[src/rtl/time_keeper_pkg.sv]
// Shared constants for the time keeper: field-select codes, reset time,
// week length and a small integer-to-BCD helper.
package time_keeper_pkg;

  typedef enum logic [1:0] {
    SEL_MIN  = 2'd0,
    SEL_HR   = 2'd1,
    SEL_DAY  = 2'd2,
    SEL_NONE = 2'd3
  } sel_e;

  localparam int RST_HOUR      = 12;
  localparam int RST_MIN       = 0;
  localparam int RST_DAY       = 0;
  localparam int DAYS_PER_WEEK = 7;

  function automatic logic [7:0] to_bcd(input int n);
    to_bcd = {4'(n / 10), 4'(n % 10)};
  endfunction

endpackage

[src/rtl/bcd_mod_counter.sv]
// Two-digit BCD counter running MINIMUM..MINIMUM+MODULUS-1.
// Ports: clk, rst (async high), en; val (current), nxt (next), wrap (en at max).
module bcd_mod_counter
  import time_keeper_pkg::*;
#(
  parameter int MODULUS = 60,
  parameter int MINIMUM = 0,
  parameter int RST_VAL = 0
) (
  input  logic       clk,
  input  logic       rst,
  input  logic       en,
  output logic [7:0] val,
  output logic [7:0] nxt,
  output logic       wrap
);

  localparam logic [7:0] MAX_BCD = to_bcd(MINIMUM + MODULUS - 1);
  localparam logic [7:0] MIN_BCD = to_bcd(MINIMUM);
  localparam logic [7:0] RST_BCD = to_bcd(RST_VAL);

  logic [7:0] val_q;
  logic [7:0] val_d;

  always_comb begin
    val_d = val_q;
    wrap  = en && (val_q == MAX_BCD);
    if (en) begin
      if (wrap)
        val_d = MIN_BCD;
      else if (val_q[3:0] == 4'd9)
        val_d = {val_q[7:4] + 4'd1, 4'd0};
      else
        val_d = {val_q[7:4], val_q[3:0] + 4'd1};
    end
  end

  always_ff @(posedge clk or posedge rst) begin
    if (rst) val_q <= RST_BCD;
    else     val_q <= val_d;
  end

  assign val = val_q;
  assign nxt = val_d;

endmodule

[src/rtl/time_keeper.sv]
// 12-hour clock with day of week, settable alarm and minute/alarm pulses.
// Ports: Clk, Clr, Tick, SetTime, SetAlarm, Sel, Inc, AlarmEn in;
// hr1/hr0/min1/min0/day/pm display and MinPulse/AlarmHit pulses out.
module time_keeper
  import time_keeper_pkg::*;
#(
  parameter int TICKS_PER_MIN = 60
) (
  input  logic       Clk,
  input  logic       Clr,
  input  logic       Tick,
  input  logic       SetTime,
  input  logic       SetAlarm,
  input  logic [1:0] Sel,
  input  logic       Inc,
  input  logic       AlarmEn,
  output logic       hr1,
  output logic [3:0] hr0,
  output logic [2:0] min1,
  output logic [3:0] min0,
  output logic [2:0] day,
  output logic       pm,
  output logic       MinPulse,
  output logic       AlarmHit
);

  localparam logic [5:0] SEC_MAX = 6'(TICKS_PER_MIN - 1);
  localparam logic [7:0] HR_11   = to_bcd(11);
  localparam logic [2:0] DAY_MAX = 3'(DAYS_PER_WEEK - 1);

  logic [5:0] sec_q, sec_d;
  logic       t_pm_q, t_pm_d;
  logic       a_pm_q, a_pm_d;
  logic [2:0] day_q, day_d;
  logic       min_pulse_q, min_pulse_d;
  logic       alarm_hit_q, alarm_hit_d;

  logic       set_alarm;
  logic       sec_wrap;
  logic       t_min_en, t_hr_en, a_min_en, a_hr_en, day_en;
  logic [7:0] t_min, t_min_nxt, t_hr, t_hr_nxt;
  logic [7:0] a_min, a_min_nxt, a_hr, a_hr_nxt;
  logic       t_min_wrap, t_hr_wrap, a_min_wrap, a_hr_wrap;

  assign set_alarm = SetAlarm & ~SetTime;
  assign sec_wrap  = ~SetTime & Tick & (sec_q == SEC_MAX);

  // Manual edits wrap within their field; only Tick carries ripple.
  assign t_min_en = sec_wrap
                  | (SetTime & Inc & (Sel == SEL_MIN));
  assign t_hr_en  = (sec_wrap & t_min_wrap)
                  | (SetTime & Inc & (Sel == SEL_HR));
  assign day_en   = (sec_wrap & t_min_wrap & (t_hr == HR_11) & t_pm_q)
                  | (SetTime & Inc & (Sel == SEL_DAY));
  assign a_min_en = set_alarm & Inc & (Sel == SEL_MIN);
  assign a_hr_en  = set_alarm & Inc & (Sel == SEL_HR);

  bcd_mod_counter #(.MODULUS(60), .MINIMUM(0), .RST_VAL(RST_MIN)) u_t_min (
    .clk(Clk), .rst(Clr), .en(t_min_en),
    .val(t_min), .nxt(t_min_nxt), .wrap(t_min_wrap)
  );

  bcd_mod_counter #(.MODULUS(12), .MINIMUM(1), .RST_VAL(RST_HOUR)) u_t_hr (
    .clk(Clk), .rst(Clr), .en(t_hr_en),
    .val(t_hr), .nxt(t_hr_nxt), .wrap(t_hr_wrap)
  );

  bcd_mod_counter #(.MODULUS(60), .MINIMUM(0), .RST_VAL(RST_MIN)) u_a_min (
    .clk(Clk), .rst(Clr), .en(a_min_en),
    .val(a_min), .nxt(a_min_nxt), .wrap(a_min_wrap)
  );

  bcd_mod_counter #(.MODULUS(12), .MINIMUM(1), .RST_VAL(RST_HOUR)) u_a_hr (
    .clk(Clk), .rst(Clr), .en(a_hr_en),
    .val(a_hr), .nxt(a_hr_nxt), .wrap(a_hr_wrap)
  );

  always_comb begin
    sec_d = sec_q;
    if (SetTime)
      sec_d = '0;
    else if (Tick)
      sec_d = sec_wrap ? '0 : sec_q + 6'd1;

    t_pm_d = t_pm_q ^ (t_hr_en & (t_hr == HR_11));
    a_pm_d = a_pm_q ^ (a_hr_en & (a_hr == HR_11));

    day_d = day_q;
    if (day_en)
      day_d = (day_q == DAY_MAX) ? '0 : day_q + 3'd1;

    min_pulse_d = sec_wrap;
    // Compare post-edge time against post-edge alarm.
    alarm_hit_d = sec_wrap & AlarmEn
                & (t_min_nxt == a_min_nxt)
                & (t_hr_nxt == a_hr_nxt)
                & (t_pm_d == a_pm_d);
  end

  always_ff @(posedge Clk or posedge Clr) begin
    if (Clr) begin
      sec_q       <= '0;
      t_pm_q      <= 1'b0;
      a_pm_q      <= 1'b0;
      day_q       <= 3'(RST_DAY);
      min_pulse_q <= 1'b0;
      alarm_hit_q <= 1'b0;
    end else begin
      sec_q       <= sec_d;
      t_pm_q      <= t_pm_d;
      a_pm_q      <= a_pm_d;
      day_q       <= day_d;
      min_pulse_q <= min_pulse_d;
      alarm_hit_q <= alarm_hit_d;
    end
  end

  always_comb begin
    if (set_alarm) begin
      hr1  = a_hr[4];
      hr0  = a_hr[3:0];
      min1 = a_min[6:4];
      min0 = a_min[3:0];
      pm   = a_pm_q;
    end else begin
      hr1  = t_hr[4];
      hr0  = t_hr[3:0];
      min1 = t_min[6:4];
      min0 = t_min[3:0];
      pm   = t_pm_q;
    end
  end

  assign day      = day_q;
  assign MinPulse = min_pulse_q;
  assign AlarmHit = alarm_hit_q;

  logic unused_bits;
  assign unused_bits = &{1'b0, t_hr_wrap, a_min_wrap, a_hr_wrap,
                         t_hr[7:5], a_hr[7:5], t_min[7], a_min[7]};

endmodule

[config.mk]
export PLATFORM = asap7
export DESIGN_NAME = time_keeper
export DESIGN_NICKNAME = d
export VERILOG_FILES = /design/src/rtl/time_keeper_pkg.sv /design/src/rtl/bcd_mod_counter.sv /design/src/rtl/time_keeper.sv
export SDC_FILE = /design/constraint.sdc
export NUM_CORES = 1
export LEC_CHECK = 0
export BUFFER_PORTS_ARGS = -buffer_cell BUFx4_ASAP7_75t_R
export CAP_MARGIN = 20
export CORE_MARGIN = 2
export CORE_UTILIZATION = 45
export CORNER = WC
export DETAILED_ROUTE_END_ITERATION = 6
export PLACE_DENSITY_LB_ADDON = 0.1
export SYNTH_ARGS = -nofsm -noshare
export SYNTH_HDL_FRONTEND = slang
export SYNTH_HIERARCHICAL = 1
export SYNTH_MINIMUM_KEEP_SIZE = 0
export SYNTH_SLANG_ARGS = --single-unit
[constraint.sdc]
# times in ps, capacitances in fF
create_clock -name Clk -period 3250 [get_ports Clk]
set_clock_uncertainty 10 [all_clocks]
set_input_delay 325 -clock Clk [delete_from_list [all_inputs] [get_ports Clk]]
set_output_delay 325 -clock Clk [all_outputs]
set_load 1 [all_outputs]
# After elaboration in Yosys (flattened, before gate mapping)
# Cells that the tools add are included.
[op_classes] add_sub_neg=10 eq_ne=17 n_bitwise=25 n_mux=21 reduce_logical=6
[op_table] operator="$mux W8" count=12
[op_table] operator="$add A4 B1 Y4 const B" count=8
[op_table] operator="$eq A8 B5 Y1 const B" count=4
[op_table] operator="$and A1 B1 Y1" count=19
[op_table] operator="$mux W6" count=3
[op_table] operator="$eq A4 B4 Y1 const B" count=4
[op_table] operator="$eq A8 B7 Y1 const B" count=2
[op_table] operator="$eq A8 B8 Y1" count=2
[op_table] operator="$mux W4" count=2
[op_table] operator="$add A6 B1 Y6 const B" count=1
[op_table] operator="$eq A6 B6 Y1 const B" count=1
[op_table] operator="$mux W3" count=2
[op_table] operator="$logic_and A1 B1 Y1" count=4
[op_table] operator="$add A3 B1 Y3 const B" count=1
[op_table] operator="$eq A3 B3 Y1 const B" count=1
[op_table] operator="$or A1 B1 Y1" count=3
[op_table] operator="$eq A2 B1 Y1 const B" count=1
[op_table] operator="$eq A2 B2 Y1 const B" count=1
[op_table] operator="$logic_not A2 Y1" count=1
[op_table] operator="$mux W1" count=2
[op_table] operator="$reduce_bool A2 Y1" count=1
[op_table] operator="$xor A1 B1 Y1" count=2
[op_table] operator="$eq A1 B1 Y1" count=1
[op_table] operator="$not A1 Y1" count=1
[totals] inputBits=9 reg_bits=45 out_inout_bits=18 wordCells=89

# Logic depth before layout (Yosys ltp)
# Gate-level depths: netlist (run 1).
[logic_depth] word_depth=13 ltp_mapped=20 mapped_depth_nobuf=20

# Modules after synthesis
# The synthesis (run 1) kept the hierarchy.
[modules_own_cells] module="time_keeper" cells_per_inst=143 seq_area_each_um2=4.928 area_each_um2=17.438 instances=1
[modules_own_cells] module="bcd_mod_counter (u_a_min ...)" cells_per_inst=45 seq_area_each_um2=3.033 area_each_um2=6.313 instances=2
[modules_own_cells] module="bcd_mod_counter (u_a_hr ...)" cells_per_inst=43 seq_area_each_um2=3.033 area_each_um2=6.284 instances=2

# Worst setup path after synthesis (run 1)
# No wires, ideal clock.
[synth_path] path_kind="input port to flip-flop" start="input SetTime" end="register alarm_hit_q (netlist: AlarmHit)" required_ps=3203.9 arrival_ps=1261.0 slack_ps=1942.9 path_buffers=1 path_stages=20 setup_time_ps=36.1 cell_sequence="BUFx3 > OR5x1 > NOR2x1 > OR2x2 > INVx1 > OR4x2 > NOR2x1 > AND4x1 > INVx1 > OA31x2 > INVx1 > INVx1 > OR5x2 > OR3x1 > AND2x2 > XNOR2x2 > AND4x1 > AND4x1 > AND5x1 > AND4x2"
[synth_between] elab_chain_cells=13 word_cells_on_any_way=36 cone_classes="3 x eq/ne; 8 x mux; 21 x bitwise; 4 x reduce/logical"
[synth_lines] element="start, declared" line_no="time_keeper.sv:12" rtl="input logic SetTime,"
[synth_lines] element="$not A1 Y1 *" line_no="time_keeper.sv:46" rtl="assign sec_wrap = ~SetTime & Tick & (sec_q == SEC_MAX);"
[synth_lines] element="$and A1 B1 Y1 * (2 in a row)" line_no="time_keeper.sv:46"
[synth_lines] element="net min_pulse_d" line_no="time_keeper.sv:35" rtl="logic min_pulse_q, min_pulse_d;"
[synth_lines] element="$or A1 B1 Y1 *" line_no="time_keeper.sv:50" rtl="| (SetTime & Inc & (Sel == SEL_MIN));"
[synth_lines] element="net t_min_en" line_no="time_keeper.sv:40" rtl="logic t_min_en, t_hr_en, a_min_en, a_hr_en, day_en;"
[synth_lines] element="$logic_and A1 B1 Y1 *" line_no="bcd_mod_counter.sv:27" rtl="wrap = en && (val_q == MAX_BCD);"
[synth_lines] element="net t_min_wrap" line_no="time_keeper.sv:43" rtl="logic t_min_wrap, t_hr_wrap, a_min_wrap, a_hr_wrap;"
[synth_lines] element="$and A1 B1 Y1 *" line_no="time_keeper.sv:51" rtl="assign t_hr_en = (sec_wrap & t_min_wrap)"
[synth_lines] element="(+1 left out)"
[synth_lines] element="net t_hr_en" line_no="time_keeper.sv:40"
[synth_lines] element="$logic_and A1 B1 Y1" line_no="bcd_mod_counter.sv:27"
[synth_lines] element="$mux W8" line_no="bcd_mod_counter.sv:29" rtl="if (wrap)"
[synth_lines] element="$mux W8 *" line_no="bcd_mod_counter.sv:28" rtl="if (en) begin"
[synth_lines] element="net t_hr_nxt[5]" line_no="time_keeper.sv:41" rtl="logic [7:0] t_min, t_min_nxt, t_hr, t_hr_nxt;"
[synth_lines] element="$eq A8 B8 Y1 *" line_no="time_keeper.sv:96" rtl="& (t_hr_nxt == a_hr_nxt)"
[synth_lines] element="$and A1 B1 Y1 *" line_no="time_keeper.sv:96"
[synth_lines] element="$and A1 B1 Y1 *" line_no="time_keeper.sv:97" rtl="& (t_pm_d == a_pm_d);"
[synth_lines] element="net alarm_hit_d" line_no="time_keeper.sv:36" rtl="logic alarm_hit_q, alarm_hit_d;"
[synth_lines] element="end signal, assigned" line_no="time_keeper.sv:114" rtl="alarm_hit_q <= alarm_hit_d;"
[synth_lines] element="end, declared" line_no="time_keeper.sv:36"
# Mark *: on every way through the listed nets, which the timed path passes. The rest lies on a longest branch.
# A chain may end at the register's enable or synchronous reset.

# Worst setup path after layout (run 1)
# Same ends and word-level chain as after synthesis.

==> results of run 1 <==
[power by group]
group          internal [mW]  total (mW)  leakage, nW  switching, mW
Combinational         0.0139      0.0266          361         0.0123
Sequential            0.0164      0.0214          109        0.00495
Clock                0.00236     0.00642         10.0        0.00405
Total                 0.0327      0.0544          480         0.0213
[placed cells by master, fill, tap and decap left out, types with 2 or more instances in the layout]
cell type    count
AND3x1          23
AND2x2          10
XNOR2x1          6
OA21x2          13
NAND2x1         11
NOR2x1          17
OA31x2           2
OR5x2            2
OR3x1           14
XNOR2x2         22
OA211x2          3
INVx2            2
DFFASRHQNx1     45
AOI21x1          2
OAI21x1          9
AND4x1           7
AO21x1          25
XOR2x2           3
INVx4            4
OR2x2            3
OR4x1            7
BUFx4           26
TIEHIx1         45
OR5x1            6
BUFx2            5
INVx1           58
AOI22x1          3
OR4x2            6
[routing by layer]
metal,up-vias,wire (µm),global-route usage,share of wire
M6,0,0,0,0
M1,1144,-,-,-
M7,-,0,0,0
M3,132,425,0.110,0.49
M5,0,18,0.0118,0.021
M4,19,69,0.0198,0.080
M2,1727,348,0.127,0.40
[registers in the layout, indices dropped and copies added, names as in the netlist]
signal	count
u_a_hr/val	8
u_a_min/val	8
u_t_hr/val	8
u_t_min/val	8
sec_q	6
day	3
AlarmHit	1
MinPulse	1
a_pm_q	1
t_pm_q	1
[worst paths after layout]
kind / from / to / slack, ps
min in group asynchronous: Clr / u_a_min/val[2] / 260
min reg2reg: u_a_hr/val[3] / u_a_hr/val[3] / 81
min: u_a_hr/val[3] / u_a_hr/val[3] / 81
max: SetTime / AlarmHit / 1965
max reg2reg: sec_q[3] / AlarmHit / 2123
max in group asynchronous: Clr / u_a_hr/val[1] / 2891
[critical path: cells and delay by family]
kind	cells	cell delay, ps
buffers and inverters	5	148
and+or+nand+nor	13	760
AOI/OAI and AO/OA	1	46
xor gates and xnor gates	1	44
[layout make-up]
| class | count | area [µm²] | area share |
|---|---|---|---|
| Clock inverter | 1 | 0.0729 | 0.00148 |
| Clock buffer | 6 | 0.569 | 0.0115 |
| Inverter | 64 | 3.00 | 0.0609 |
| Multi-Input combinational cell | 200 | 21.9 | 0.445 |
| Timing Repair Buffer | 26 | 2.65 | 0.0538 |
| Sequential cell | 45 | 17.1 | 0.346 |
| Tap cell | 70 | 2.04 | 0.0414 |
| Tie cell | 45 | 1.97 | 0.0399 |
[metrics by stage]
step | hold WS (ps) | std cells | util | instance area (µm²)
after floorplan | 76.9 | 358 | - | 44.3
after global placement | 85.1 | 450 | 0.533 | 48.7
after detailed placement | 83.7 | 450 | 0.533 | 48.7
after CTS | 81.7 | 457 | 0.540 | 49.3
after global routing | 84.8 | 457 | 0.540 | 49.3
final | 81.4 | 457 | 0.540 | 49.3
==> flow_metrics.py, run 1 <==
metrics = {
    "status": {
        "status": "finished clean",
    },
    "detailed_routing": {
        "firstDrtPassIters": 4,
        "drc": 0,
        "drt-total-wl_um": 861,
        "wire_per_inst_um": 1.88,
        "vias_per_cell": 6.61,
        "final_antenna_net_count": 0,
        "via_count": 3022,
        "first_iter_violations": 96,
    },
    "clock_tree": {
        "clk_latency_ps": 84,
        "cts-root-buf": "BUFx2",
        "cts_tree": "built",
        "postCtsSetupRepairBufs": 0,
        "path_clk_slew_ps": 64,
        "cts.sinks": 45,
        "cts_made_buffers": 5,
        "cts_max_level": 2,
        "cts_buffer_depth": 2,
        "holdBufCountCts": 0,
        "cts_resized": 0,
    },
    "layout": {
        "drive_gt1_frac": 0.271,
        "syn2layout_area_growth_pct": 15.9,
        "diodes": 0,
        "n_fill_cell": 509,
        "nets": 396,
    },
    "worst_hold_path": {
        "hp-class": "reg2reg",
        "min_path_cells": 1,
    },
    "timing": {
        "relSlewSlack": 0.398,
        "slew_violations": 0,
        "hold_viol": 0,
        "fin_crit_ps": 1285,
        "tightest_slew_ps": 193,
        "finalCritPeriodShare": 0.395,
        "fin_setup_tns_ps": 0,
        "fmax_mhz": 778,
        "setup_viol": 0,
        "worst_slack_ps": 1965,
        "rsz0062_at_grt": "false",
    },
    "worst_setup_path": {
        "critPathMaxFanout": 7,
        "crit_chain": "BUFx4 > OR5x1 > NOR2x1 > OR2x2 > INVx1 > OR4x2 > NOR2x1 > AND4x1 > INVx1 > OA31x2 > INVx1 > INVx1 > OR5x2 > OR3x1 > AND2x2 > XNOR2x2 > AND4x1 > AND4x1 > AND5x1 > AND4x2",
        "cp_data_required_time_ps": 3292,
        "endpoint_kind": "register",
        "critical_path_arrival_ps": 1327,
        "critPathLaunchType": "input pin",
        "path_class": "in2reg",
        "reg2regPathDepth": 19,
        "cp_common_cell": "INVx1",
        "crit_path_top_delay_cell": "OR5x2",
        "max_stage_delay_ps": 102,
    },
    "power_and_ir_drop": {
        "total_leakage_power_nw": 480,
        "powerDensity_mw_per_mm2": 1100,
        "power.total_mw": 0.0544,
        "irDropWorstVdd_mv": 0.332,
    },
    "synth": {
        "synthCells": 318,
        "synth_area_um2": 42.5,
        "syn_area_per_cell_um2": 0.134,
        "ys_warn_count": 36,
    },
    "place": {
        "pre_cts_ws_ps": 1880,
        "hpwl_um": 703,
        "portBuffers": 26,
        "place_congestion": 0.579,
    },
    "floorplan": {
        "start_util": 0.466,
        "die_w_um": 13.7,
        "io_pins": 27,
        "rows": 35,
        "dieArea_um2": 188,
        "die-height_um": 13.7,
        "core_area_um2": 91.3,
    },
    "grt": {
        "grt_max_degree": 18,
        "first_global_vias": 2704,
        "grt_pass1_wl_um": 1380,
        "grt_use_total": 0.0553,
        "gr-total-overflow": 0,
    },
    "run": {
        "drv_cap": 0,
    },
}
Power figures use the tool's default switching activity.
==> inputs of run 2 (changes only) <==
Clock period 3250 ps to 1155 ps, I/O delays scaled along.
==> flow_metrics.py, run 2 (same netlist as run 1, synthesis figures left out) <==
metrics = {
    "floorplan": {
        "die-height_um": 13.7,
        "io_pins": 27,
        "start_util": 0.466,
        "core_area_um2": 91.3,
        "die_w_um": 13.7,
        "dieArea_um2": 188,
        "rows": 35,
    },
    "power_and_ir_drop": {
        "pwr-share-comb": 0.486,
        "clkPwrFrac": 0.120,
        "power_frac_seq": 0.393,
        "p_int_mw": 0.0917,
        "p_switching_mw": 0.0608,
        "powerDensity_mw_per_mm2": 3090,
        "irDropWorstVdd_mv": 0.769,
        "total_leakage_power_nw": 485,
        "p_sw_frac": 0.398,
    },
    "worst_setup_path": {
        "cp_common_cell": "INVx1",
        "crit_path_top_delay_cell": "OR5x2",
        "path_class": "reg2reg",
        "critical_path_arrival_ps": 1135,
        "crit_family": "simple AND/OR/NAND/NOR gates",
        "cp_data_required_time_ps": 1206,
        "critPathMaxFanout": 5,
        "cp_num_buf_inv": 5,
        "crit_chain": "INVx1 > OR5x1 > NOR2x1 > OR2x2 > INVx1 > OR4x2 > NOR2x1 > AND4x1 > INVx1 > OA31x2 > INVx1 > INVx1 > OR5x2 > OR3x1 > AND2x2 > XNOR2x2 > AND4x1 > AND4x1 > AND5x1 > AND4x2",
        "max_stage_delay_ps": 103,
        "endpoint_kind": "register",
        "critPathLaunchType": "register",
    },
    "clock_tree": {
        "cts_max_level": 2,
        "cts_tree": "built",
        "path_clk_slew_ps": 69,
        "cts_made_buffers": 5,
        "cts_resized": 0,
        "cts_buffer_depth": 2,
        "cts.sinks": 45,
        "clk_latency_ps": 86,
        "postCtsSetupRepairBufs": 0,
        "holdBufCountCts": 0,
        "cts-root-buf": "BUFx2",
    },
    "layout": {
        "drive_gt1_frac": 0.277,
        "syn2layout_area_growth_pct": 16.4,
        "final_cell_mix": "INVx1 (58), DFFASRHQNx1 (45), TIEHIx1 (45)",
        "diodes": 0,
        "fin_util": 0.542,
        "nets": 398,
        "mostFrequentLayoutCell": "INVx1",
    },
    "place": {
        "place_congestion": 0.582,
        "portBuffers": 26,
        "hpwl_um": 712,
    },
    "detailed_routing": {
        "drc": 0,
        "wire_per_inst_um": 1.92,
        "drt-total-wl_um": 883,
        "final_antenna_net_count": 0,
        "firstDrtPassIters": 4,
        "via_count": 3043,
        "wl_m3_um": 441,
        "m4_wirelength_um": 78,
        "first_iter_violations": 90,
        "vias_per_cell": 6.62,
        "wl_m2_um": 342,
    },
    "grt": {
        "grt_use_total": 0.0558,
        "gr-total-overflow": 0,
        "grt_max_degree": 18,
        "grt_pass1_wl_um": 1390,
        "first_global_vias": 2751,
    },
    "worst_hold_path": {
        "hp-class": "in2async",
    },
    "timing": {
        "fin_setup_tns_ps": 0,
        "relSlewSlack": 0.396,
        "rsz0062_at_grt": "false",
        "fmax_mhz": 923,
        "hold_viol": 0,
        "fin_crit_ps": 1084,
        "slew_violations": 0,
        "tightest_slew_ps": 193,
        "setup_viol": 0,
        "finalCritPeriodShare": 0.938,
    },
    "run": {
        "drv_cap": 0,
    },
    "status": {
        "status": "finished clean",
    },
}
[run 2: changes by cell type in the layout (fill, tap and decap cells not counted), sizes merged]
cell,delta
BUF,+2
INV,+1
[run 2: metal layers]
metal	global-route usage	share of wire
M7	0	0
M3	0.112	0.50
M4	0.0187	0.088
M6	0	0
M5	0.0135	0.024
M2	0.126	0.39
[run 2: path summary, 6_finish.rpt]
kind	startpoint	to	slack, ps	cells past startpoint
worst max-delay path	sec_q[2]	AlarmHit	71	20
worst min-delay path	Clr	u_t_min/val[3]	50	2
worst max register to register	sec_q[2]	AlarmHit	71	20
worst min register to register	u_a_min/val[3]	u_a_min/val[3]	83	1
max in group asynchronous	Clr	u_a_hr/val[4]	1006	2
min in group Clk	SetTime	sec_q[3]	64	3
[run 2: power groups by stage]
stage          logic [mW]  clock network (mW)  registers [mW]
2_1_floorplan      0.0578                   0          0.0591
3_3_place_gp       0.0742                   0          0.0609
3_5_place_dp       0.0743                   0          0.0608
4_1_cts            0.0747              0.0188          0.0600
5_1_grt            0.0784              0.0201          0.0612
6_report           0.0745              0.0184          0.0602
[run 2: cell type report]
class	instances	area, µm²
Tie cell	45	1.97
Multi-Input combinational cell	200	21.9
Inverter	64	3.00
Clock buffer	6	0.539
Sequential cell	45	17.1
Clock inverter	2	0.160
Fill cell	511	41.8
Timing Repair Buffer	28	2.80
Tap cell	70	2.04
[run 2: metrics by stage]
| stage | hold WS, ps | worst slack [ps] | instances | cell area (µm²) | total power [mW] |
|---|---|---|---|---|---|
| 6_report | 49.7 | 71.1 | 460 | 49.5 | 0.153 |
| 4_1_cts | 48.9 | 72.4 | 460 | 49.5 | 0.153 |
| 5_1_grt | 46.5 | 36.5 | 460 | 49.5 | 0.160 |
| 2_1_floorplan | 76.9 | 57.4 | 358 | 44.3 | 0.117 |
| 3_3_place_gp | 84.0 | 32.6 | 452 | 48.8 | 0.135 |
| 3_5_place_dp | 81.7 | 19.2 | 452 | 48.8 | 0.135 |
==> inputs of run 3 (changes only) <==
Settings changed: GPL_TIMING_DRIVEN set to 0.
Clock period 1155 ps to 1300 ps, I/O delays scaled along.
==> flow_metrics.py, run 3 (same netlist as run 1, synthesis figures left out) <==
metrics = {
    "timing": {
        "finalCritPeriodShare": 0.897,
        "hold_viol": 0,
        "fin_setup_tns_ps": 0,
        "fin_crit_ps": 1166,
        "rsz0062_at_grt": "false",
        "relSlewSlack": 0.464,
        "slew_violations": 0,
        "fmax_mhz": 858,
        "setup_viol": 0,
        "tightest_slew_ps": 172,
    },
    "place": {
        "place_congestion": 0.552,
        "portBuffers": 25,
        "hpwl_um": 706,
        "place_area_um2": 48.9,
    },
    "clock_tree": {
        "postCtsSetupRepairBufs": 0,
        "cts_made_buffers": 5,
        "cts-root-buf": "BUFx2",
        "cts.sinks": 45,
        "cts_tree": "built",
        "path_clk_slew_ps": 66,
        "clk_latency_ps": 85,
        "cts_resized": 0,
        "cts_buffer_depth": 2,
        "cts_max_level": 2,
        "holdBufCountCts": 0,
    },
    "layout": {
        "syn2layout_area_growth_pct": 16.9,
        "drive_gt1_frac": 0.279,
        "final_area_um2": 49.7,
        "final_cell_mix": "INVx1 (58), DFFASRHQNx1 (45), TIEHIx1 (45)",
        "nets": 399,
        "n_fill_cell": 487,
        "mostFrequentLayoutCell": "INVx1",
        "diodes": 0,
    },
    "power_and_ir_drop": {
        "power.total_mw": 0.138,
        "powerDensity_mw_per_mm2": 2780,
        "irDropWorstVdd_mv": 0.963,
        "total_leakage_power_nw": 487,
    },
    "detailed_routing": {
        "drt-total-wl_um": 868,
        "firstDrtPassIters": 2,
        "via_count": 3034,
        "wire_per_inst_um": 1.88,
        "final_antenna_net_count": 0,
        "wl_m3_um": 437,
        "first_iter_violations": 40,
        "m4_wirelength_um": 66,
        "wl_m2_um": 344,
        "drc": 0,
        "vias_per_cell": 6.58,
    },
    "grt": {
        "first_global_vias": 2792,
        "grt_max_degree": 14,
        "grt_use_total": 0.0558,
        "gr-total-overflow": 0,
        "grt_pass1_wl_um": 1390,
    },
    "floorplan": {
        "rows": 35,
        "die_w_um": 13.7,
        "core_area_um2": 91.3,
        "dieArea_um2": 188,
        "die-height_um": 13.7,
        "io_pins": 27,
        "start_util": 0.466,
    },
    "worst_setup_path": {
        "critPathMaxFanout": 5,
        "endpoint_kind": "register",
        "critPathLaunchType": "register",
        "path_class": "reg2reg",
        "cp_data_required_time_ps": 1350,
        "critical_path_arrival_ps": 1216,
    },
    "worst_hold_path": {
        "hp-class": "in2async",
    },
    "run": {
        "drv_cap": 0,
    },
    "status": {
        "status": "finished clean",
    },
}
[run 3: changes by cell type in the layout (fill, tap and decap cells not counted)]
cell,change
BUFx4,-1
BUFx8,-1
BUFx10,+2
INVx3,-1
BUFx3,+1
BUFx2,+2
INVx4,-1
[run 3: critical path, cell delays in order (launching register included)]
cell         delay, ps
DFFASRHQNx1        131
OR5x1               99
NOR2x1              48
OR2x2               54
INVx1               19
OR4x2               85
NOR2x1              41
AND4x1              55
INVx1               21
OA31x2              47
INVx1               37
INVx1               34
OR5x2              103
OR3x1               60
AND2x2              39
XNOR2x2             47
AND4x1              45
AND4x1              49
AND5x1              61
AND4x2              53
[run 3: area by class of cell]
cell class / count / area [µm²] / share of cell area
Buffer: 4 / 0.306 / 0.00616
Clock buffer: 8 / 0.846 / 0.0170
Inverter: 64 / 3.00 / 0.0604
Multi-Input combinational cell: 200 / 21.9 / 0.441
Sequential cell: 45 / 17.1 / 0.343
Tap cell: 70 / 2.04 / 0.0411
Tie cell: 45 / 1.97 / 0.0396
Timing Repair Buffer: 25 / 2.55 / 0.0513
[run 3: worst paths after layout]
| check | from | endpoint | slack [ps] | cells after the start |
|---|---|---|---|---|
| setup / recovery | sec_q[3] | AlarmHit | 134 | 19 |
| hold / removal | Clr | u_a_min/val[6] | 67 | 2 |
| setup reg to reg | sec_q[3] | AlarmHit | 134 | 19 |
| hold reg to reg | u_a_hr/val[3] | u_a_hr/val[3] | 82 | 1 |
| max in group asynchronous | Clr | u_t_hr/val[1] | 1138 | 2 |
| min in group Clk | SetTime | sec_q[3] | 75 | 3 |
[run 3: where the power goes]
part           internal (mW)  leakage [nW]  switching, mW  total (mW)
Sequential            0.0409           109         0.0122      0.0532
Combinational         0.0349           364         0.0306      0.0659
Clock                0.00872          14.1         0.0102      0.0189
[run 3: layer usage]
layer / GRT usage / part of all wire / up-vias
M1: - / - / 1151
M5: 0.0124 / 0.022 / 0
M4: 0.0192 / 0.076 / 18
M7: 0 / 0 / -
M3: 0.115 / 0.50 / 148
M6: 0 / 0 / 0
M2: 0.123 / 0.40 / 1717
[run 3: stage by stage]
| step | hold slack [ps] | worst slack (ps) | instances | util |
|---|---|---|---|---|
| 2_1_floorplan | 76.9 | 188 | 358 | - |
| 4_1_cts | 68.4 | 132 | 461 | 0.544 |
| 5_1_grt | 65.8 | 102 | 461 | 0.544 |
| 3_5_place_dp | 83.4 | 92.3 | 453 | 0.535 |
| 6_report | 66.9 | 134 | 461 | 0.544 |
| 3_3_place_gp | 82.0 | 101 | 453 | 0.535 |
